--- src/rtl/disp_seq_pkg.sv ---
// rtl/disp_seq_pkg.sv - shared types and constants for the display scan sequencer
package disp_seq_pkg;

  typedef enum logic [1:0] {
    SHOW   = 2'd0,
    FETCH  = 2'd1,
    DRAIN  = 2'd2,
    COMMIT = 2'd3
  } seq_state_t;

  localparam int NUM_DIGITS = 4;
  localparam int IDX_W = $clog2(NUM_DIGITS);
  localparam logic [6:0] BLANK_DEFAULT = 7'h7F;

endpackage

--- src/rtl/display_scan_sequencer_digit_scanner.sv ---
// rtl/display_scan_sequencer_digit_scanner.sv - refresh counter, anode decode and segment mux
module digit_scanner
  import disp_seq_pkg::*;
#(
  parameter int DATA_W = 7,
  parameter logic [DATA_W-1:0] BLANK = BLANK_DEFAULT
) (
  input  logic                         clk,
  input  logic                         reset,
  input  logic                         refresh_tick,
  input  logic [NUM_DIGITS*DATA_W-1:0] shadow,
  output logic [NUM_DIGITS-1:0]        an,
  output logic [DATA_W-1:0]            seg
);

  logic [IDX_W-1:0] idx;

  // an and seg are loaded together so a digit never shows its neighbour's pattern
  always_ff @(posedge clk or posedge reset) begin
    if (reset) begin
      idx <= '0;
      an  <= '1;
      seg <= BLANK;
    end else if (refresh_tick) begin
      idx <= idx + 1'b1;
      an  <= ~(NUM_DIGITS'(1) << idx);
      seg <= shadow[idx*DATA_W +: DATA_W];
    end
  end

endmodule

--- src/rtl/display_scan_sequencer.sv ---
// rtl/display_scan_sequencer.sv - scroll position, ROM fetch FSM and shadow buffer for the 4-digit display
module display_scan_sequencer
  import disp_seq_pkg::*;
#(
  parameter int ADDR_W = 4,
  parameter int DATA_W = 7,
  parameter int MSG_LEN = 16,
  parameter logic [DATA_W-1:0] BLANK = BLANK_DEFAULT
) (
  input  logic                  clk,
  input  logic                  reset,
  input  logic                  step_tick,
  input  logic                  refresh_tick,
  input  logic                  btn_pause,
  input  logic                  btn_step,
  input  logic [DATA_W-1:0]     rom_data,
  output logic                  rom_rd,
  output logic [ADDR_W-1:0]     rom_addr,
  output logic [ADDR_W-1:0]     base_addr,
  output logic                  paused,
  output logic [NUM_DIGITS-1:0] an,
  output logic [DATA_W-1:0]     seg
);

  seq_state_t state, next_state;
  logic [1:0] k, k_next;
  logic [ADDR_W-1:0] base_next, rom_addr_d;
  logic pending, pending_next, init_done, advance, rom_rd_d, cap_en;
  logic [1:0] cap_idx;
  logic [NUM_DIGITS-1:0][DATA_W-1:0] fetch_buf, shadow;

  function automatic logic [ADDR_W-1:0] wrap_add(input logic [ADDR_W-1:0] a, input logic [1:0] b);
    return ADDR_W'((32'(a) + 32'(b)) % 32'(MSG_LEN));
  endfunction

  // a simultaneous pause toggle swallows the single-step press
  assign advance = paused ? (btn_step & ~btn_pause) : step_tick;

  always_ff @(posedge clk or posedge reset) begin
    if (reset) begin
      state     <= SHOW;
      k         <= '0;
      base_addr <= '0;
      pending   <= 1'b0;
      init_done <= 1'b0;
      paused    <= 1'b0;
    end else begin
      state     <= next_state;
      k         <= k_next;
      base_addr <= base_next;
      pending   <= pending_next;
      init_done <= 1'b1;
      paused    <= paused ^ btn_pause;
    end
  end

  always_comb begin
    next_state   = state;
    base_next    = base_addr;
    pending_next = pending;
    k_next       = 2'd0;
    case (state)
      SHOW: begin
        if (advance) begin
          base_next  = wrap_add(base_addr, 2'd1);
          next_state = FETCH;
        end else if (!init_done) begin
          next_state = FETCH;
        end
      end
      FETCH: begin
        if (advance) pending_next = 1'b1;
        if (k == 2'd3) next_state = DRAIN;
        else k_next = k + 2'd1;
      end
      DRAIN: begin
        if (advance) pending_next = 1'b1;
        next_state = COMMIT;
      end
      COMMIT: begin
        if (pending || advance) begin
          base_next    = wrap_add(base_addr, 2'd1);
          pending_next = 1'b0;
          next_state   = FETCH;
        end else begin
          next_state = SHOW;
        end
      end
      default: next_state = SHOW;
    endcase
  end

  // ROM strobe/address are registered, so they are derived from the next state
  always_comb begin
    rom_rd_d   = (next_state == FETCH);
    rom_addr_d = rom_rd_d ? wrap_add(base_next, k_next) : rom_addr;
    cap_en     = ((state == FETCH) && (k != 2'd0)) || (state == DRAIN);
    cap_idx    = (state == DRAIN) ? 2'd3 : k - 2'd1;
  end

  always_ff @(posedge clk or posedge reset) begin
    if (reset) begin
      rom_rd    <= 1'b0;
      rom_addr  <= '0;
      fetch_buf <= {NUM_DIGITS{BLANK}};
      shadow    <= {NUM_DIGITS{BLANK}};
    end else begin
      rom_rd   <= rom_rd_d;
      rom_addr <= rom_addr_d;
      if (cap_en) fetch_buf[cap_idx] <= rom_data;
      if (state == COMMIT) shadow <= fetch_buf;
    end
  end

  digit_scanner #(
    .DATA_W(DATA_W),
    .BLANK (BLANK)
  ) u_scanner (
    .clk         (clk),
    .reset       (reset),
    .refresh_tick(refresh_tick),
    .shadow      (shadow),
    .an          (an),
    .seg         (seg)
  );

endmodule

--- config.mk ---
export PLATFORM = ihp-sg13g2
export DESIGN_NAME = display_scan_sequencer
export DESIGN_NICKNAME = d
export VERILOG_FILES = /design/src/rtl/disp_seq_pkg.sv /design/src/rtl/display_scan_sequencer_digit_scanner.sv /design/src/rtl/display_scan_sequencer.sv
export SDC_FILE = /design/constraint.sdc
export NUM_CORES = 1
export LEC_CHECK = 0
export ABC_AREA = 1
export BUFFER_PORTS_ARGS = -buffer_cell sg13g2_buf_2
export CORE_MARGIN = 30
export CORE_UTILIZATION = 52
export CTS_CLUSTER_SIZE = 4
export DETAILED_ROUTE_END_ITERATION = 7
export PLACE_DENSITY = 0.77
export RECOVER_POWER = 100
export SYNTH_ARGS = -nofsm -noshare
export SYNTH_HDL_FRONTEND = slang
export SYNTH_SLANG_ARGS = --single-unit
--- constraint.sdc ---
create_clock -name clk -period 1.9 [get_ports clk]
set_input_delay 0.38 -clock clk [delete_from_list [all_inputs] [get_ports clk]]
set_output_delay 0.38 -clock clk [all_outputs]
set_load 0.02 [all_outputs]
==> flow_metrics.py, run 1 <==
metrics = {
    "outcome": {
        "outcome": "finished with violations",
        "violations": "max-fanout violations",
    },
    "power_and_ir_drop": {
        "p_sw_w": 0.00169,
        "switching_share": 0.256,
        "power_density_nw_per_um2": 904,
        "p_int_w": 0.00490,
        "p_comb_frac": 0.242,
        "total_power_w": 0.00658,
        "seqPwrFrac": 0.592,
        "leakagePower_nw": 344,
        "clock_power_share": 0.167,
        "peakVddDrop_v": 0.00612,
    },
    "placed_design": {
        "port_buffers": 33,
        "place_congestion": 0.509,
        "dp_cells": 405,
        "dp_hpwl_um": 7700,
    },
    "cts": {
        "htree_levels": 4,
        "clock_sink_count": 85,
        "postCtsSetupBuffers": 0,
        "cts_root_buffer": "buf_4",
        "clk_pin_slew_worst_paths_ps": 30,
        "cts_tree": "built",
        "clkLatencyLatePin_ps": 340,
        "cts_max_path_buffers": 2,
        "cts-resized-gates": 0,
        "ctsHoldBuffers": 0,
        "numCtsBuffers": 17,
    },
    "final_layout": {
        "fillers": 641,
        "num_antenna_cells": 0,
        "syn2layout_area_growth_pct": 12.8,
        "finalNonFillerCells": 433,
        "multi_input_area_um2": 1880,
        "seq_area_um2": 4160,
        "final_nets": 437,
        "drive_gt1_frac": 0.0808,
        "utilization": 0.599,
    },
    "grt": {
        "grt_pass1_vias": 2587,
        "grt-ovfl-total": 0,
        "grt_usage": 0.0481,
        "grt_pass1_wl_um": 15800,
        "antenna_found_initial": 0,
        "grt_max_degree": 17,
    },
    "sta": {
        "whs_ps": 207,
        "grt_setup_unrepaired": "no",
        "fin_crit_sh": 0.796,
        "drv_fanout": 1,
        "fmax_mhz": 661,
        "maxSlewHeadroom": 0.865,
        "slew_viol_final": 0,
        "finalHoldViolations": 0,
        "skew_ps": 6.28,
        "finalSetupViolations": 0,
        "setup-tns-final_ps": 0,
        "period_minus_slack_ps": 1510,
        "worst_pin_slew_ps": 337,
    },
    "floorplanning": {
        "core_area_um2": 12200,
        "die_h_um": 171,
        "dieArea_um2": 29400,
        "io_pins": 34,
        "rows": 29,
        "well_tap_count": 0,
        "start_util": 0.531,
        "die_x_um": 171,
    },
    "critical_path": {
        "cp_data_arrival_time_ps": 1730,
        "worst-setup-path-type": "register to register",
        "startpoint_type": "register",
        "reg2reg_slack_ps": 390,
        "end_kind": "register",
        "crit_path_max_fanout": 8,
        "cp.required_ps": 2120,
    },
    "synth": {
        "synth_cell_type_count": 25,
        "yosysMostFrequentCell": "dfrbpq_1",
        "synth_area_leaders": "dfrbpq_1 (65%), o21ai_1 (5.9%), a21oi_1 (4.5%), nor2_1 (4.3%), nand2_1 (3.9%)",
        "ys_ff_latch": 85,
        "synth_commonest_cells": "dfrbpq_1 (85), inv_1 (45), o21ai_1 (42)",
        "avgSynthCellArea_um2": 18.3,
        "synth-simple-area-share": 0.130,
        "ys_warn_count": 1,
        "syn_inst": 352,
        "synth.largest_area_cell": "dfrbpq_1",
        "synth_compound_area_frac": 0.120,
        "synthFlopType": "dfrbpq_1",
        "synthMuxAreaShare": 0.0281,
        "synth_nets": 365,
        "synth_area_um2": 6450,
        "synthXorXnorAreaFrac": 0.0180,
        "synth_seq_area_share": 0.645,
        "synth_top_area_share": 0.645,
        "synth_comb_area_leader": "simple AND/OR/NAND/NOR gates",
    },
    "job": {
        "cap_violations": 0,
    },
    "detailed_routing": {
        "via_per_inst": 5.75,
        "drt_pass1_iterations": 4,
        "final_antenna_net_count": 0,
        "wl_per_cell_um": 22.7,
        "wl_metal3_um": 4660,
        "metal2_length_um": 5050,
        "wl_um": 9840,
        "drtIter0Drc": 90,
        "dr_total_vias": 2489,
        "wl_metal4_um": 123,
        "drcViolationCount": 0,
    },
    "worst_hold_path": {
        "hold_path.class": "primary input to register",
    },
}
per-stage QoR:
step,instance area (µm²),setup WS [ps]
global route,7280,237
CTS,7350,553
finish,7280,387
global placement,6890,485
detailed placement,6900,357
floorplan,6460,571
state kept, by name, summed over array words and instances (netlist names):
register / count
fetch_buf: 28
rom_addr: 4
shadow: 28
base_addr: 4
rom_rd: 1
init_done: 1
u_scanner.seg: 7
pending: 1
k: 2
u_scanner.an: 4
paused: 1
state: 2
u_scanner.idx: 2
layout by cell type (no fill, tap or decap):
master,synthesis,routed
nor3_1,0,1
and2_1,1,1
a21oi_1,32,33
nand2b_1,7,7
xor2_1,4,4
nand2_2,5,3
xnor2_1,4,4
nand2_1,35,37
inv_4,1,1
a22oi_1,7,7
nand3_1,8,8
nor2_1,38,39
buf_8,0,16
inv_2,3,1
dfrbpq_1,85,85
buf_4,0,1
tiehi,1,1
buf_1,13,55
nor2_2,2,1
nor2b_1,2,3
o21ai_1,42,42
mux2_1,10,10
inv_1,45,58
nand4_1,2,2
a221oi_1,1,1
buf_2,0,11
nor3_2,2,1
power by group through the flow:
| stage | clock network, W | logic, W | registers, W |
|---|---|---|---|
| after floorplan | 0 | 0.00115 | 0.00390 |
| after global placement | 0 | 0.00159 | 0.00391 |
| after detailed placement | 0 | 0.00167 | 0.00393 |
| after CTS | 0.00112 | 0.00167 | 0.00391 |
| after global routing | 0.00118 | 0.00181 | 0.00396 |
| final | 0.00110 | 0.00159 | 0.00389 |
area by class of cell:
class	instances	share of cell area
inverters	49	0.0376
clock buffers	17	0.0538
tie cells	1	0.000997
multi-input cells	204	0.259
repair buffers	66	0.0685
clock inverters	11	0.00823
flip-flops and latches	85	0.572
layer usage:
metal   part of all wire  GRT usage  vias to the layer above
Metal5                 0          0                        -
Metal2              0.51      0.113                     1112
Metal4             0.013   0.000309                        0
Metal1                 -          -                     1358
Metal3              0.47     0.0822                       19
final timing paths:
check / startpoint / endpoint / cells after the start
setup / recovery: state[0]$_DFF_PP0_ / rom_addr[3]$_DFFE_PP0P_ / 13
hold / removal: btn_pause / paused$_DFF_PP0_ / 2
setup reg to reg: state[0]$_DFF_PP0_ / rom_addr[3]$_DFFE_PP0P_ / 13
hold reg to reg: fetch_buf[25]$_DFFE_PP1P_ / fetch_buf[25]$_DFFE_PP1P_ / 2
max in group asynchronous: reset / fetch_buf[5]$_DFFE_PP1P_ / 5
min in group asynchronous: reset / shadow[4]$_DFFE_PP1P_ / 2
cell families after synthesis:
family | count (synthesis)
simple gates | 103
flops | 85
compound gates | 83
buf+inv | 62
mux | 10
xor+xnor | 8
other cells | 1
critical path, cell delays in order, from the launching register on:
cell and delay [ps]:
dfrbpq_1 200, inv_1 60, nor3_1 190, inv_4 70
nor2_1 250, inv_1 80, nand2_1 50, inv_1 80
nor2_1 90, a21oi_1 100, nor3_2 90, nor2b_1 50
nand2_1 30, nand2_1 50
Note: power is estimated with default switching activity, not from simulation.
==> run 2: changes to the inputs <==
clock period = 1.3 ns   (was 1.9 ns; I/O delays follow)
==> flow_metrics.py, run 2 (synthesized netlist as in run 1, its figures left out) <==
metrics = {
    "outcome": {
        "outcome": "finished with violations",
        "violations": "max-fanout violations",
    },
    "placed_design": {
        "port_buffers": 33,
        "dp_cells": 413,
        "dp_slack_ps": -45.8,
        "place_congestion": 0.509,
        "dp_hpwl_um": 7720,
    },
    "grt": {
        "grt-ovfl-total": 0,
        "grt_usage": 0.0478,
        "grt_max_degree": 17,
        "grt_pass1_wl_um": 15900,
        "antenna_found_initial": 0,
        "grt_pass1_vias": 2675,
    },
    "power_and_ir_drop": {
        "leakagePower_nw": 340,
        "p_comb_frac": 0.254,
        "peakVddDrop_v": 0.0101,
        "seqPwrFrac": 0.584,
        "switching_share": 0.255,
        "p_sw_w": 0.00249,
        "power_density_nw_per_um2": 1320,
        "clock_power_share": 0.163,
        "p_int_w": 0.00729,
    },
    "sta": {
        "fin_crit_sh": 0.946,
        "maxSlewHeadroom": 0.876,
        "grt_setup_unrepaired": "yes",
        "finalSetupViolations": 0,
        "slew_viol_final": 0,
        "worst_pin_slew_ps": 311,
        "skew_ps": 2.19,
        "postLayoutSetupSlackWorst_ps": 70.8,
        "finalHoldViolations": 0,
        "fmax_mhz": 814,
        "period_minus_slack_ps": 1230,
        "drv_fanout": 1,
    },
    "final_layout": {
        "drive_gt1_frac": 0.170,
        "fillers": 616,
        "top_regs": "fetch_buf x28, shadow x28, u_scanner.seg x7",
        "final_nets": 446,
        "final_cell_mix": "dfrbpq_1 (84), inv_1 (56), o21ai_1 (42), buf_2 (40), nor2_1 (37)",
        "layout_commonest_cell": "dfrbpq_1",
        "finalNonFillerCells": 442,
        "num_antenna_cells": 0,
        "syn2layout_area_growth_pct": 15.2,
    },
    "detailed_routing": {
        "wl_per_cell_um": 22.1,
        "via_per_inst": 5.66,
        "drt_pass1_iterations": 4,
        "dr_total_vias": 2502,
        "final_antenna_net_count": 0,
        "drcViolationCount": 0,
        "drtIter0Drc": 98,
        "wl_um": 9770,
    },
    "floorplanning": {
        "dieArea_um2": 29400,
        "start_util": 0.531,
        "core_area_um2": 12200,
        "die_x_um": 171,
        "die_h_um": 171,
        "rows": 29,
        "io_pins": 34,
        "well_tap_count": 0,
    },
    "cts": {
        "cts_root_buffer": "buf_4",
        "clock_sink_count": 85,
        "cts_tree": "built",
        "clk_pin_slew_worst_paths_ps": 30,
        "cts_max_path_buffers": 2,
        "htree_levels": 4,
        "numCtsBuffers": 17,
        "ctsHoldBuffers": 0,
        "clkLatencyLatePin_ps": 330,
    },
    "critical_path": {
        "cp.required_ps": 1510,
        "rr_worst_depth": 13,
        "startpoint_type": "register",
        "reg2reg_slack_ps": 70,
        "rr_startpoint": "paused$_DFF_PP0_",
        "crit_path_max_fanout": 4,
        "cp_data_arrival_time_ps": 1440,
        "reg2reg_to": "rom_addr[3]$_DFFE_PP0P_",
        "worst-setup-path-type": "register to register",
        "end_kind": "register",
    },
    "worst_hold_path": {
        "hold_path.class": "primary input to register",
        "holdCritStartpoint": "btn_pause",
        "whs_path_depth": 2,
        "min_to": "paused$_DFF_PP0_",
    },
    "job": {
        "cap_violations": 0,
    },
}
run 2: layout make-up:
cell class	count	area (µm²)	share of cell area
inverter	49	278	0.0373
tie	1	7.26	0.000976
timing repair buffer	75	617	0.0829
clock buffer	17	392	0.0527
multi-input combinational	204	1920	0.258
clock inverter	11	59.9	0.00805
sequential	85	4170	0.560
run 2: worst max-delay path: stages (launching register included):
cell and delay [ps]:
dfrbpq_2 200, nand2b_1 90, nand3_1 120, nand2_2 50
nand2_2 70, nand2_1 50, nand2_1 70, nand2_2 50
nand2_2 60, a21oi_2 100, nor3_2 50, nor2b_1 70
nand2_1 70, nand2_1 40
run 2: through the flow:
stage / TNS (ps) / hold slack, ps / utilization / instance area [µm²] / total power (W)
after CTS: 0 / 67.0 / 0.611 / 7420 / 0.00985
after global placement: 0 / 278 / 0.574 / 6970 / 0.00810
after global routing: -31.3 / 54.0 / 0.612 / 7440 / 0.0103
after floorplan: 0 / 268 / - / 6460 / 0.00738
after detailed placement: -61.7 / 283 / 0.574 / 6970 / 0.00824
final: 0 / 79.4 / 0.612 / 7440 / 0.00979
run 2: what timing repair did:
item / CTS / global route
setup endpoints to repair: 0 / 2
gates resized for setup: 0 / 3
setup buffers: 0 / 1
run 2: how the worst max path moves through the flow:
stage | start | endpoint | slack, ps | depth (start not counted)
after floorplan | reset | base_addr[0]$_DFF_PP0_ | 90 | 1
after global placement | btn_pause | rom_addr[3]$_DFFE_PP0P_ | 30 | 12
after detailed placement | btn_pause | rom_addr[3]$_DFFE_PP0P_ | -50 | 12
after CTS | state[1]$_DFF_PP0_ | rom_addr[3]$_DFFE_PP0P_ | 50 | 9
after global routing | paused$_DFF_PP0_ | rom_addr[3]$_DFFE_PP0P_ | -30 | 12
final | paused$_DFF_PP0_ | rom_addr[3]$_DFFE_PP0P_ | 70 | 13
run 2: routing by layer:
| layer | wire (µm) | global-route usage | part of all wire | vias up |
|---|---|---|---|---|
| Metal2 | 5010 | 0.113 | 0.51 | 1088 |
| Metal4 | 172 | 0 | 0.018 | 0 |
| Metal3 | 4590 | 0.0820 | 0.47 | 41 |
| Metal1 | - | - | - | 1373 |
| Metal5 | 0 | 0 | 0 | - |
run 2: power groups by stage:
stage	clock (W)	sequential [W]	combinational, W
final	0.00159	0.00571	0.00248
after global placement	0	0.00571	0.00238
after floorplan	0	0.00570	0.00168
after detailed placement	0	0.00575	0.00249
after global routing	0.00171	0.00581	0.00279
after CTS	0.00163	0.00572	0.00250
==> run 3: changes to the inputs <==
GPL_ROUTABILITY_DRIVEN = 1   (was not set)
SYNTH_HIERARCHICAL = 1   (was not set)
==> flow_metrics.py, run 3 <==
metrics = {
    "grt": {
        "antenna_found_initial": 0,
        "grt_usage": 0.0501,
        "grt-ovfl-total": 0,
        "grt_pass1_vias": 2794,
        "grt_max_degree": 17,
        "grt_pass1_wl_um": 17300,
    },
    "cts": {
        "cts_tree": "built",
        "htree_levels": 4,
        "cts_max_path_buffers": 2,
        "clkLatencyLatePin_ps": 340,
        "numCtsBuffers": 17,
        "clk_pin_slew_worst_paths_ps": 30,
        "cts_root_buffer": "buf_4",
        "clock_sink_count": 85,
        "ctsHoldBuffers": 0,
    },
    "final_layout": {
        "syn2layout_area_growth_pct": 14.2,
        "final_nets": 494,
        "final_cell_mix": "dfrbpq_1 (83), inv_1 (63), nand2_1 (62), a21oi_1 (54), nor2_1 (49)",
        "layout_commonest_cell": "dfrbpq_1",
        "drive_gt1_frac": 0.169,
        "num_antenna_cells": 0,
        "top_regs": "fetch_buf x28, shadow x28, u_scanner/seg x7",
        "fillers": 672,
    },
    "outcome": {
        "violations": "max-fanout violations",
        "outcome": "finished with violations",
    },
    "power_and_ir_drop": {
        "leakagePower_nw": 367,
        "power_density_nw_per_um2": 1300,
        "peakVddDrop_v": 0.0225,
        "total_power_w": 0.0100,
    },
    "synth": {
        "synth_nets": 415,
        "avgSynthCellArea_um2": 16.7,
        "synth_top_area_share": 0.619,
        "synth_commonest_cells": "dfrbpq_1 (85), nand2_1 (63), a21oi_1 (54)",
        "synth_cell_type_count": 22,
        "ys_warn_count": 4,
        "synth.largest_area_cell": "dfrbpq_1",
        "synthFlopType": "dfrbpq_1",
        "syn_inst": 402,
        "synth_seq_area_share": 0.619,
        "ys_ff_latch": 85,
        "yosysMostFrequentCell": "dfrbpq_1",
        "synth_area_um2": 6730,
        "synth_area_leaders": "dfrbpq_1 (62%), a21oi_1 (7.3%), nand2_1 (6.8%), nor2_1 (5.4%), inv_1 (4.2%)",
    },
    "floorplanning": {
        "die_h_um": 174,
        "io_pins": 34,
        "start_util": 0.524,
        "core_area_um2": 12800,
        "dieArea_um2": 30200,
        "well_tap_count": 0,
        "rows": 30,
        "die_x_um": 174,
    },
    "critical_path": {
        "crit_path_max_fanout": 4,
        "cp.required_ps": 1520,
        "end_kind": "register",
        "startpoint_type": "register",
        "worst-setup-path-type": "register to register",
        "cp_data_arrival_time_ps": 1470,
    },
    "sta": {
        "whs_ps": 83.1,
        "period_minus_slack_ps": 1240,
        "maxSlewHeadroom": 0.908,
        "fin_crit_sh": 0.956,
        "finalSetupViolations": 0,
        "drv_fanout": 1,
        "postLayoutSetupSlackWorst_ps": 57.5,
        "slew_viol_final": 0,
        "finalHoldViolations": 0,
        "grt_setup_unrepaired": "yes",
        "fmax_mhz": 805,
        "worst_pin_slew_ps": 232,
        "skew_ps": 3.09,
    },
    "detailed_routing": {
        "final_antenna_net_count": 0,
        "dr_total_vias": 2706,
        "wl_metal4_um": 202,
        "drtIter0Drc": 109,
        "wl_per_cell_um": 21.8,
        "wl_um": 10700,
        "drt_pass1_iterations": 4,
        "metal2_length_um": 5930,
        "via_per_inst": 5.52,
        "drcViolationCount": 0,
        "wl_metal3_um": 4560,
    },
    "placed_design": {
        "dp_hpwl_um": 8430,
        "place_congestion": 0.490,
        "port_buffers": 33,
        "dp_slack_ps": -139,
    },
    "job": {
        "cap_violations": 0,
    },
    "worst_hold_path": {
        "hold_path.class": "primary input to register",
    },
}
## run 3: cell count changes in the layout (fill, tap and decap cells not counted), sizes merged, moves of 2 or more
| cell | change |
|---|---|
| a21oi | +22 |
| a22oi | -7 |
| inv | +8 |
| mux2 | -10 |
| nand2 | +30 |
| nand2b | -3 |
| nand3 | +3 |
| nand4 | -2 |
| nor2 | +18 |
| nor2b | +12 |
| nor3 | -2 |
| o21ai | -20 |
## run 3: where the power goes
group	switching (W)	internal, W	total [W]
clock	0.000660	0.000953	0.00161
sequential	0.000389	0.00530	0.00569
combinational	0.00159	0.00111	0.00270
## run 3: cell type report
| cell class | instances | area (µm²) | area share |
|---|---|---|---|
| Clock inverter | 11 | 59.9 | 0.00779 |
| Inverter | 57 | 323 | 0.0420 |
| Tie cell | 1 | 7.26 | 0.000945 |
| Sequential cell | 85 | 4170 | 0.543 |
| Timing Repair Buffer | 75 | 637 | 0.0829 |
| Clock buffer | 17 | 392 | 0.0510 |
| Multi-Input combinational cell | 244 | 2100 | 0.273 |
## run 3: repair_timing
action	4_1_cts	5_1_grt
endpoints found under the setup margin	1	8
resized for setup	1	4
setup buffers	1	2
pin swaps	0	5
## run 3: final timing paths
path                       depth (start not counted)  slack [ps]                    from                     endpoint
setup / recovery                                  12          60        paused$_DFF_PP0_      rom_addr[3]$_DFFE_PP0P_
max in group asynchronous                          5         420                   reset       shadow[12]$_DFFE_PP1P_
setup reg to reg                                  12          60        paused$_DFF_PP0_      rom_addr[3]$_DFFE_PP0P_
hold / removal                                     2          80               btn_pause             paused$_DFF_PP0_
min in group asynchronous                          2         260                   reset  u_scanner/an[3]$_DFFE_PP1P_
hold reg to reg                                    2         290  shadow[13]$_DFFE_PP1P_       shadow[13]$_DFFE_PP1P_
## run 3: metal layers
layer,vias to the layer above,part of all wire,track usage
Metal1,1487,-,-
Metal2,1165,0.55,0.130
Metal3,52,0.43,0.0760
Metal4,2,0.019,0
Metal5,-,0.00084,0
## run 3: cells by family after synthesis
group / after synthesis / synth area share
and+or+nand+nor: 159 / 0.189
other: 1 / 0.00108
buffers and inverters: 72 / 0.0693
DFF: 85 / 0.619
xor gates and xnor gates: 8 / 0.0173
AOI/OAI and AO/OA: 77 / 0.105
## run 3: critical path, cell delays in order (launching register included)
cell and delay [ps]:
dfrbpq_2 200, nand3_1 100, nand3_1 90, nand2_2 60, nand2_2 50, nand3_1 90
buf_4 110, nand2b_1 90, xor2_1 130, inv_2 50, nand2_1 40, nand3_1 80
nand2_1 40
## run 3: metrics by stage
step                setup TNS [ps]  utilization  std cells  area (µm²)
floorplan                        0            -        402        6730
global placement             -24.9        0.561        458        7200
detailed placement            -329        0.561        459        7210
CTS                              0        0.598        488        7680
global route                 -78.0        0.598        490        7680
finish                           0        0.598        490        7680
